**src/rtl/xgxs_enc_8b10b_lanes_if.sv**
```systemverilog
// Handshake and data bundle for the multi-lane 8b/10b encoder.
// The slave side is the encoder. The master side is whatever feeds it and drains it.
interface xgxs_enc_8b10b_lanes_if #(
    parameter int LANES = 4,
    parameter int CNT_W = 16
);
    logic                  in_valid;
    logic                  in_ready;
    logic [8*LANES-1:0]    in_data;
    logic [LANES-1:0]      in_k;
    logic                  inj_disp;
    logic                  out_valid;
    logic                  out_ready;
    logic [10*LANES-1:0]   out_data;
    logic                  out_disp;
    logic [LANES-1:0]      err_k;
    logic [CNT_W-1:0]      err_cnt;

    modport slave (
        input  in_valid, in_data, in_k, inj_disp, out_ready,
        output in_ready, out_valid, out_data, out_disp, err_k, err_cnt
    );

    modport master (
        output in_valid, in_data, in_k, inj_disp, out_ready,
        input  in_ready, out_valid, out_data, out_disp, err_k, err_cnt
    );
endinterface

```
**src/rtl/xgxs_enc_8b10b_lanes.sv**
```systemverilog
// Multi-lane 8b/10b encoder for the XGXS transmit path.
// Running disparity chains from lane 0 to the top lane of each word and then carries into the next word.
module xgxs_enc_8b10b_lanes #(
    parameter int LANES   = 4,
    parameter bit INIT_RD = 1'b0,
    parameter int CNT_W   = 16
) (
    input  logic clk,
    input  logic rst,
    xgxs_enc_8b10b_lanes_if.slave bus
);
    localparam int CW4 = CNT_W + 4;

    typedef struct packed {
        logic [9:0] code;
        logic       rd;
        logic       bad;
    } lane_t;

    // The 6b and 4b tables are written with a/f as the MSB, in RD- form, and bit-reversed on output.
    function automatic lane_t enc_lane(input logic [7:0] d, input logic k, input logic rd);
        lane_t      r;
        logic [4:0] x;
        logic [2:0] y;
        logic [5:0] t6;
        logic [5:0] c6;
        logic [3:0] c4;
        logic       legal;
        logic       kk;
        logic       rd6;
        logic       alt;
        r     = '0;
        x     = d[4:0];
        y     = d[7:5];
        legal = (x == 5'd28) ||
                ((y == 3'd7) && (x == 5'd23 || x == 5'd27 || x == 5'd29 || x == 5'd30));
        kk    = k & legal;
        r.bad = k & ~legal;
        t6    = '0;
        case (x)
            5'd0:  t6 = 6'b100111;  5'd1:  t6 = 6'b011101;
            5'd2:  t6 = 6'b101101;  5'd3:  t6 = 6'b110001;
            5'd4:  t6 = 6'b110101;  5'd5:  t6 = 6'b101001;
            5'd6:  t6 = 6'b011001;  5'd7:  t6 = 6'b111000;
            5'd8:  t6 = 6'b111001;  5'd9:  t6 = 6'b100101;
            5'd10: t6 = 6'b010101;  5'd11: t6 = 6'b110100;
            5'd12: t6 = 6'b001101;  5'd13: t6 = 6'b101100;
            5'd14: t6 = 6'b011100;  5'd15: t6 = 6'b010111;
            5'd16: t6 = 6'b011011;  5'd17: t6 = 6'b100011;
            5'd18: t6 = 6'b010011;  5'd19: t6 = 6'b110010;
            5'd20: t6 = 6'b001011;  5'd21: t6 = 6'b101010;
            5'd22: t6 = 6'b011010;  5'd23: t6 = 6'b111010;
            5'd24: t6 = 6'b110011;  5'd25: t6 = 6'b100110;
            5'd26: t6 = 6'b010110;  5'd27: t6 = 6'b110110;
            5'd28: t6 = 6'b001110;  5'd29: t6 = 6'b101110;
            5'd30: t6 = 6'b011110;  5'd31: t6 = 6'b101011;
            default: t6 = '0;
        endcase
        if (kk && x == 5'd28) begin
            c6  = rd ? 6'b110000 : 6'b001111;
            rd6 = ~rd;
        end else if ($countones(t6) != 3) begin
            c6  = rd ? ~t6 : t6;
            rd6 = ~rd;
        end else if (x == 5'd7) begin
            c6  = rd ? 6'b000111 : 6'b111000;
            rd6 = rd;
        end else begin
            c6  = t6;
            rd6 = rd;
        end
        alt = rd6 ? (x == 5'd11 || x == 5'd13 || x == 5'd14)
                  : (x == 5'd17 || x == 5'd18 || x == 5'd20);
        case (y)
            3'd0:    c4 = rd6 ? 4'b0100 : 4'b1011;
            3'd1:    c4 = 4'b1001;
            3'd2:    c4 = 4'b0101;
            3'd3:    c4 = rd6 ? 4'b0011 : 4'b1100;
            3'd4:    c4 = rd6 ? 4'b0010 : 4'b1101;
            3'd5:    c4 = 4'b1010;
            3'd6:    c4 = 4'b0110;
            default: c4 = (kk || alt) ? (rd6 ? 4'b1000 : 4'b0111)
                                      : (rd6 ? 4'b0001 : 4'b1110);
        endcase
        // Balanced K28 trailers are the complement of the data trailer when entered at RD-.
        if (kk && !rd6 && (y == 3'd1 || y == 3'd2 || y == 3'd5 || y == 3'd6))
            c4 = ~c4;
        r.rd   = ($countones(c4) != 2) ? ~rd6 : rd6;
        r.code = {c4[0], c4[1], c4[2], c4[3], c6[0], c6[1], c6[2], c6[3], c6[4], c6[5]};
        return r;
    endfunction

    logic                  valid_q;
    logic [10*LANES-1:0]   data_q;
    logic [LANES-1:0]      errk_q;
    logic [CNT_W-1:0]      cnt_q;
    logic                  rd_q;

    logic                  accept;
    logic                  rd_c;
    lane_t                 lane_r;
    logic [10*LANES-1:0]   enc_data;
    logic [LANES-1:0]      enc_bad;
    logic [3:0]            n_bad;
    logic [CW4-1:0]        cnt_sum;
    logic [CNT_W-1:0]      cnt_next;

    assign bus.in_ready  = ~valid_q | bus.out_ready;
    assign accept        = bus.in_valid & bus.in_ready;
    assign bus.out_valid = valid_q;
    assign bus.out_data  = data_q;
    assign bus.out_disp  = rd_q;
    assign bus.err_k     = errk_q;
    assign bus.err_cnt   = cnt_q;

    always_comb begin
        rd_c     = rd_q ^ bus.inj_disp;
        lane_r   = '0;
        enc_data = '0;
        enc_bad  = '0;
        for (int unsigned i = 0; i < LANES; i++) begin
            lane_r               = enc_lane(bus.in_data[8*i +: 8], bus.in_k[i], rd_c);
            enc_data[10*i +: 10] = lane_r.code;
            enc_bad[i]           = lane_r.bad;
            rd_c                 = lane_r.rd;
        end
    end

    always_comb begin
        n_bad = '0;
        for (int unsigned i = 0; i < LANES; i++)
            n_bad = n_bad + {3'b000, enc_bad[i]};
        cnt_sum  = CW4'(cnt_q) + CW4'(n_bad);
        cnt_next = (|cnt_sum[CW4-1:CNT_W]) ? '1 : cnt_sum[CNT_W-1:0];
    end

    always_ff @(posedge clk) begin
        if (rst) begin
            valid_q <= 1'b0;
            data_q  <= '0;
            errk_q  <= '0;
            cnt_q   <= '0;
            rd_q    <= INIT_RD;
        end else if (accept) begin
            valid_q <= 1'b1;
            data_q  <= enc_data;
            errk_q  <= enc_bad;
            cnt_q   <= cnt_next;
            rd_q    <= rd_c;
        end else if (bus.out_ready) begin
            valid_q <= 1'b0;
        end
    end
endmodule

```
**src/flat_wrapper.sv**
```systemverilog
// flat-port wrapper written by rule: the top's interface ports become plain ports
module xgxs_enc_8b10b_lanes_flat 
#(
    parameter int LANES   = 4,
    parameter bit INIT_RD = 1'b0,
    parameter int CNT_W   = 16
)
  (clk, rst, bus_in_valid, bus_in_data, bus_in_k, bus_inj_disp, bus_out_ready, bus_in_ready, bus_out_valid, bus_out_data, bus_out_disp, bus_err_k, bus_err_cnt);
  xgxs_enc_8b10b_lanes_if #(.LANES(LANES), .CNT_W(CNT_W)) bus_i ();
  input  logic clk;
  input  logic rst;
  input wire logic [$bits(bus_i.in_valid)-1:0] bus_in_valid;
  input wire logic [$bits(bus_i.in_data)-1:0] bus_in_data;
  input wire logic [$bits(bus_i.in_k)-1:0] bus_in_k;
  input wire logic [$bits(bus_i.inj_disp)-1:0] bus_inj_disp;
  input wire logic [$bits(bus_i.out_ready)-1:0] bus_out_ready;
  output wire logic [$bits(bus_i.in_ready)-1:0] bus_in_ready;
  output wire logic [$bits(bus_i.out_valid)-1:0] bus_out_valid;
  output wire logic [$bits(bus_i.out_data)-1:0] bus_out_data;
  output wire logic [$bits(bus_i.out_disp)-1:0] bus_out_disp;
  output wire logic [$bits(bus_i.err_k)-1:0] bus_err_k;
  output wire logic [$bits(bus_i.err_cnt)-1:0] bus_err_cnt;
  assign bus_i.in_valid = bus_in_valid;
  assign bus_i.in_data = bus_in_data;
  assign bus_i.in_k = bus_in_k;
  assign bus_i.inj_disp = bus_inj_disp;
  assign bus_i.out_ready = bus_out_ready;
  assign bus_in_ready = bus_i.in_ready;
  assign bus_out_valid = bus_i.out_valid;
  assign bus_out_data = bus_i.out_data;
  assign bus_out_disp = bus_i.out_disp;
  assign bus_err_k = bus_i.err_k;
  assign bus_err_cnt = bus_i.err_cnt;
  xgxs_enc_8b10b_lanes #(.LANES(LANES), .INIT_RD(INIT_RD), .CNT_W(CNT_W)) u_core (.clk(clk), .rst(rst), .bus(bus_i));
endmodule
```
**config.mk**
```make
export PLATFORM = ihp-sg13g2
export DESIGN_NAME = xgxs_enc_8b10b_lanes_flat
export DESIGN_NICKNAME = d
export VERILOG_FILES = /design/src/rtl/xgxs_enc_8b10b_lanes_if.sv /design/src/rtl/xgxs_enc_8b10b_lanes.sv /design/src/flat_wrapper.sv
export SDC_FILE = /design/constraint.sdc
export NUM_CORES = 1
export LEC_CHECK = 0
export BUFFER_PORTS_ARGS = -buffer_cell sg13g2_buf_2
export CORE_ASPECT_RATIO = 0.9
export CORE_MARGIN = 17
export CORE_UTILIZATION = 44
export DETAILED_ROUTE_END_ITERATION = 8
export GPL_TIMING_DRIVEN = 0
export PLACE_DENSITY_LB_ADDON = 0.08
export SLEW_MARGIN = 25
export SYNTH_ARGS = -nofsm -noshare
export SYNTH_HDL_FRONTEND = slang
export SYNTH_SLANG_ARGS = --single-unit
export TNS_END_PERCENT = 5
```
**constraint.sdc**
```tcl
create_clock -name clk -period 3.2 [get_ports clk]
set_clock_uncertainty 0.1 [all_clocks]
set_input_delay 0.32 -clock clk [delete_from_list [all_inputs] [get_ports clk]]
set_output_delay 0.32 -clock clk [all_outputs]
set_load 0.01 [all_outputs]
```
==> flow_summary.toml, run 1 <==
[final_layout]
final_cell_mix = "buf_1, o21ai_1, a21oi_1"
diodes = 0
nets = 1413
layout_commonest_cell = "buf_1"
final_layout_size_suffix_gt1_share_pct = 9.99
syn2layout_area_growth_pct = 19.5

[routing]
wirelength_um = 36800
firstDrtPassIters = 4
viasPerCell = 6.51
drc = 0
dr_wl_metal3_um = 17200
vias = 8925
drt_iter0_drc = 640
metal4WireLength_um = 2270
dr.max_layer_used = "Metal5"
wl_metal2_um = 17200
wl_per_cell_um = 26.8
ant_nets = 0

[floorplan]
fp.coreArea_sq_um = 28700
die_h_um = 197
io_pins = 104
die_w_um = 215
nWellTaps = 0
die_area_sq_um = 42500
num_rows = 42
start_util_pct = 45.3

[sta]
drv_fanout = 1
worst_slew_pin_slew_ns = 0.446
final.min_clock_period_ns = 2.78
rsz0062_at_grt = "no"
slew_headroom_pct = 82.2
final_hold_viol_count = 0
fin_crit_sh_pct = 86.7
clock.fmax_mhz = 360
timing.final.setup_violations = 0
maxSlewViolCount = 0
setup_tns_ns = 0

[setup_path]
crit_required_ns = 3.27
crit_path_end_kind = "flip-flop"
r2r_setup_slack_ns = 0.47
cp-start-kind = "primary input"
worst_ep_arrival_time_ns = 2.84
path_class = "primary input to flip-flop"
crit_fanout = 8

[run_status]
outcome = "complete, but fails checks"
violations = "max-fanout violations"

[grt]
grt_pass1_vias = 8669
grt_pass1_wl_um = 56400
antenna_found_initial = 0
grtUsageTotal_pct = 11.4
grt_overflow = 0
grt_max_degree = 17

[clocking]
cts-root-buf = "buf_8"
cts_buffers = 17
ctsResizeCount = 0
post-cts-setup-buffers = 0
insertion_delay_ns = 0.30
htreeDepth = 4
cts.clk_slew.worst_paths_ns = 0.03
cts_buffer_depth = 2
tritoncts = "done"
cts_sinks = 62
cts-hold-fix-buffers = 0

[flow_run]
cap_violations = 0

[placement]
gp_congestion = 0.527
hpwl_um = 29600
port_buffers = 78

[yosys]
synthXorXnorAreaFrac_pct = 4.35
synth.distinct_cells = 31
synth_compound_area_share_pct = 27.8
synthCells = 1128
netlist_area_sq_um = 13000
yosys_warnings = 1
ys_ff_latch = 62
yosys.area_share.simple_pct = 31.7
avgSynthCellArea_sq_um = 11.5
synth.area.mux_share_pct = 2.09
yosysSeqAreaShare_pct = 23.3
synth_comb_area_leader = "simple AND/OR/NAND/NOR gates"

[power]
powerDensity_nw_per_um2 = 203
power_leakage_nw = 877
ir_worst_vdd_uv = 2510
finalPower_mw = 3.16

[worst_hold_path]
hold_path_class = "primary input to flip-flop"
-- registers in the layout, summed over array words and instances (netlist names) --
name,cells
u_core.bus.err_cnt,16
u_core.bus.out_data,40
u_core.bus.out_disp,1
u_core.bus.out_valid,1
u_core.bus.err_k,4
-- worst paths after layout --
| path | end | cells after the start | from |
|---|---|---|---|
| max | u_core.bus.out_disp | 20 | bus_in_data[3] |
| min | u_core.bus.out_valid | 3 | bus_in_valid |
| max reg2reg | u_core.bus.out_disp | 18 | u_core.bus.out_disp |
| min reg2reg | u_core.bus.out_data[32] | 2 | u_core.bus.out_data[32] |
-- metrics by stage --
step	util [%]	setup slack [ns]	cell area, sq um	std cells	hold slack (ns)
after floorplan	-	0.800	13500	1189	0.192
after global placement	49.3	0.532	14200	1267	0.184
after detailed placement	51.5	0.147	14800	1353	0.189
after CTS	54.1	0.467	15600	1372	0.102
after global routing	54.1	0.259	15600	1372	0.115
final	54.1	0.424	15600	1372	0.115
-- synth_stat cells (all sizes together) --
master	n	share of area (%)
and2	42	2.9
xor2	14	1.6
nand3b	5	0.49
a21oi	128	8.9
nand3	50	3.5
mux2	15	2.1
or3	6	0.59
and3	16	1.6
or4	2	0.22
and4	7	0.78
nor2b	13	0.91
nor2	121	6.7
xnor2	25	2.8
nand2b	9	0.63
a21o	25	2.4
nor3	56	3.9
nand2	116	6.5
nand4	15	1.3
a221oi	35	3.9
tiehi	1	0.056
nor4	10	0.84
or2	13	0.91
a22oi	35	2.9
dfrbpq	62	23
buf	126	8.9
o21ai	138	9.6
inv	43	1.8
-- report_power, final --
| group | switching (mW) | total, mW | internal, mW |
|---|---|---|---|
| logic | 0.560 | 0.935 | 0.375 |
| registers | 0.0252 | 1.15 | 1.13 |
| clock network | 0.320 | 1.07 | 0.749 |
| total | 0.905 | 3.16 | 2.25 |
-- worst max-delay path: stages --
cell and delay [ns]:
buf_2 0.06, buf_2 0.08, buf_1 0.16, inv_2 0.05, buf_1 0.17, a21oi_1 0.12
or4_1 0.24, and4_1 0.12, buf_8 0.09, or3_1 0.16, buf_8 0.09, and4_1 0.08
buf_4 0.08, or2_1 0.12, buf_8 0.08, buf_1 0.14, a221oi_1 0.26, xor2_1 0.19
xnor2_1 0.14, a21oi_1 0.08
-- layer usage --
metal	vias to the layer above	GRT usage [%]
Metal5	-	0
Metal4	11	0.705
Metal3	393	19.2
Metal2	4112	26.2
Metal1	4409	-
-- final cells by class --
type                            instances  area (sq um)
Sequential cell                        62          3040
Fill cell                            1799         13200
Multi-Input combinational cell        896          8580
Inverter                               43           240
Buffer                                126          1150
Clock buffer                           17           749
Timing Repair Buffer                  164          1330
Tie cell                               62           450
Clock inverter                          2          10.9
-- logic make-up (layout without fill, tap and decap cells) --
| family | after synthesis | after routing |
|---|---|---|
| simple gates | 481 | 481 |
| compound gates | 361 | 361 |
| buf+inv | 169 | 352 |
| flops | 62 | 62 |
| xor+xnor | 39 | 39 |
| mux | 15 | 15 |
| other cells | 1 | 62 |
No activity file was read; power rests on OpenSTA's default activity.
==> run 2: changes to the inputs <==
- CELL_PAD_IN_SITES_DETAIL_PLACEMENT: unset -> 0
- CELL_PAD_IN_SITES_GLOBAL_PLACEMENT: unset -> 1
- CTS_CLUSTER_SIZE: unset -> 7
- SKIP_LAST_GASP: unset -> 1
==> flow_summary.toml, run 2 (synthesized netlist as in run 1, its figures left out) <==
[routing]
viasPerCell = 6.53
wl_metal2_um = 17600
ant_nets = 0
dr.max_layer_used = "Metal5"
drt_iter0_drc = 800
wirelength_um = 37400
wl_per_cell_um = 27.3
drc = 0
firstDrtPassIters = 5
dr_wl_metal3_um = 17400
metal4WireLength_um = 2340
vias = 8953

[sta]
hold_ws_ns = 0.134
maxSlewViolCount = 0
clock.fmax_mhz = 347
drv_fanout = 1
timing.final.setup_violations = 0
setup_tns_ns = 0
final_hold_viol_count = 0
fin_crit_sh_pct = 90.0
finalWorstSetupSlack_ns = 0.322
rsz0062_at_grt = "no"
worst_slew_pin_slew_ns = 0.357
slew_headroom_pct = 85.8
final.min_clock_period_ns = 2.88

[grt]
grt_overflow = 0
grtUsageTotal_pct = 11.5
grt_pass1_vias = 8716
antenna_found_initial = 0
grt_pass1_wl_um = 57400
grt_max_degree = 17

[clocking]
cts_buffers = 17
cts-hold-fix-buffers = 0
ctsResizeCount = 0
cts-root-buf = "buf_8"
tritoncts = "done"
htreeDepth = 4
post-cts-setup-buffers = 0
cts_sinks = 62
cts.clk_slew.worst_paths_ns = 0.03
cts_buffer_depth = 2
insertion_delay_ns = 0.29

[setup_path]
worst_path_dominant_cell_family = "simple AND/OR/NAND/NOR gates"
slowest_stage = "nand3_1"
path_common_cell = "buf_1"
worst_ep_arrival_time_ns = 2.95
crit_fanout = 8
crit_required_ns = 3.27
critical_path.cell_chain = "buf_2 -> buf_2 -> buf_1 -> inv_2 -> buf_1 -> a21oi_1 -> o21ai_1 -> nand3_1 -> and4_1 -> buf_1 -> nor2_1 -> buf_2 -> buf_1 -> xnor2_1 -> mux2_1 -> and3_1 -> nor4_1 -> nor2_1"
crit_path_end_kind = "flip-flop"
max_stage_delay_ns = 0.26
cp-start-kind = "primary input"
path_buf_inv = 8
path_class = "primary input to flip-flop"

[final_layout]
fillers = 1773
nets = 1413
final_area_sq_um = 15600
largest_reg_flops = 40
final_layout_size_suffix_gt1_share_pct = 9.99
diodes = 0
layout_commonest_cell = "buf_1"
final_cell_mix = "buf_1, o21ai_1, a21oi_1"
syn2layout_area_growth_pct = 19.5

[floorplan]
die_area_sq_um = 42500
start_util_pct = 45.3
io_pins = 104
die_h_um = 197
die_w_um = 215
fp.coreArea_sq_um = 28700
num_rows = 42
nWellTaps = 0

[worst_hold_path]
hold_path_class = "primary input to flip-flop"

[run_status]
outcome = "complete, but fails checks"
violations = "max-fanout violations"

[power]
powerDensity_nw_per_um2 = 204
power_leakage_nw = 885
ir_worst_vdd_uv = 4630

[placement]
port_buffers = 78
dpl_cell_area_sq_um = 14800
gp_congestion = 0.486
pre_cts_ws_ns = 0.0942
hpwl_um = 30000

[flow_run]
cap_violations = 0
[run 2: power by group]
part	switching [mW]	internal, mW
Clock	0.324	0.749
Combinational	0.567	0.375
Sequential	0.0272	1.13
[run 2: final timing paths]
| kind | start | endpoint | slack [ns] | cells after the start |
|---|---|---|---|---|
| worst max-delay path | bus_in_data[3] | u_core.bus.out_data[29] | 0.32 | 18 |
| worst min register to register | u_core.bus.out_data[8] | u_core.bus.out_data[8] | 0.20 | 2 |
| worst max register to register | u_core.bus.out_disp | u_core.bus.out_data[29] | 0.46 | 13 |
| worst min-delay path | bus_in_valid | u_core.bus.out_valid | 0.13 | 3 |
[run 2: worst min-delay path: stages]
cell,delay [ns]
buf_2,0.07
inv_1,0.03
a21oi_1,0.06
[run 2: through the flow]
step / instances / power [mW] / util [%]
final: 1372 / 3.17 / 54.1
after global routing: 1372 / 3.31 / 54.1
after CTS: 1372 / 3.17 / 54.1
after detailed placement: 1353 / 2.09 / 51.5
after global placement: 1267 / 2.04 / 49.3
after floorplan: 1189 / 1.80 / -
[run 2: layout make-up]
cell class,instances,area (sq um),area share [%]
clock inverter,2,10.9,0.0700
sequential,62,3040,19.5
tie,62,450,2.89
inverter,43,240,1.54
clock buffer,17,749,4.82
multi-input combinational,896,8580,55.2
timing repair buffer,164,1330,8.56
buffer,126,1150,7.42
[run 2: routing by layer]
| metal | vias up | GRT usage [%] |
|---|---|---|
| Metal1 | 4430 | - |
| Metal2 | 4148 | 27.1 |
| Metal3 | 371 | 19.4 |
| Metal4 | 4 | 0.327 |
| Metal5 | - | 0 |
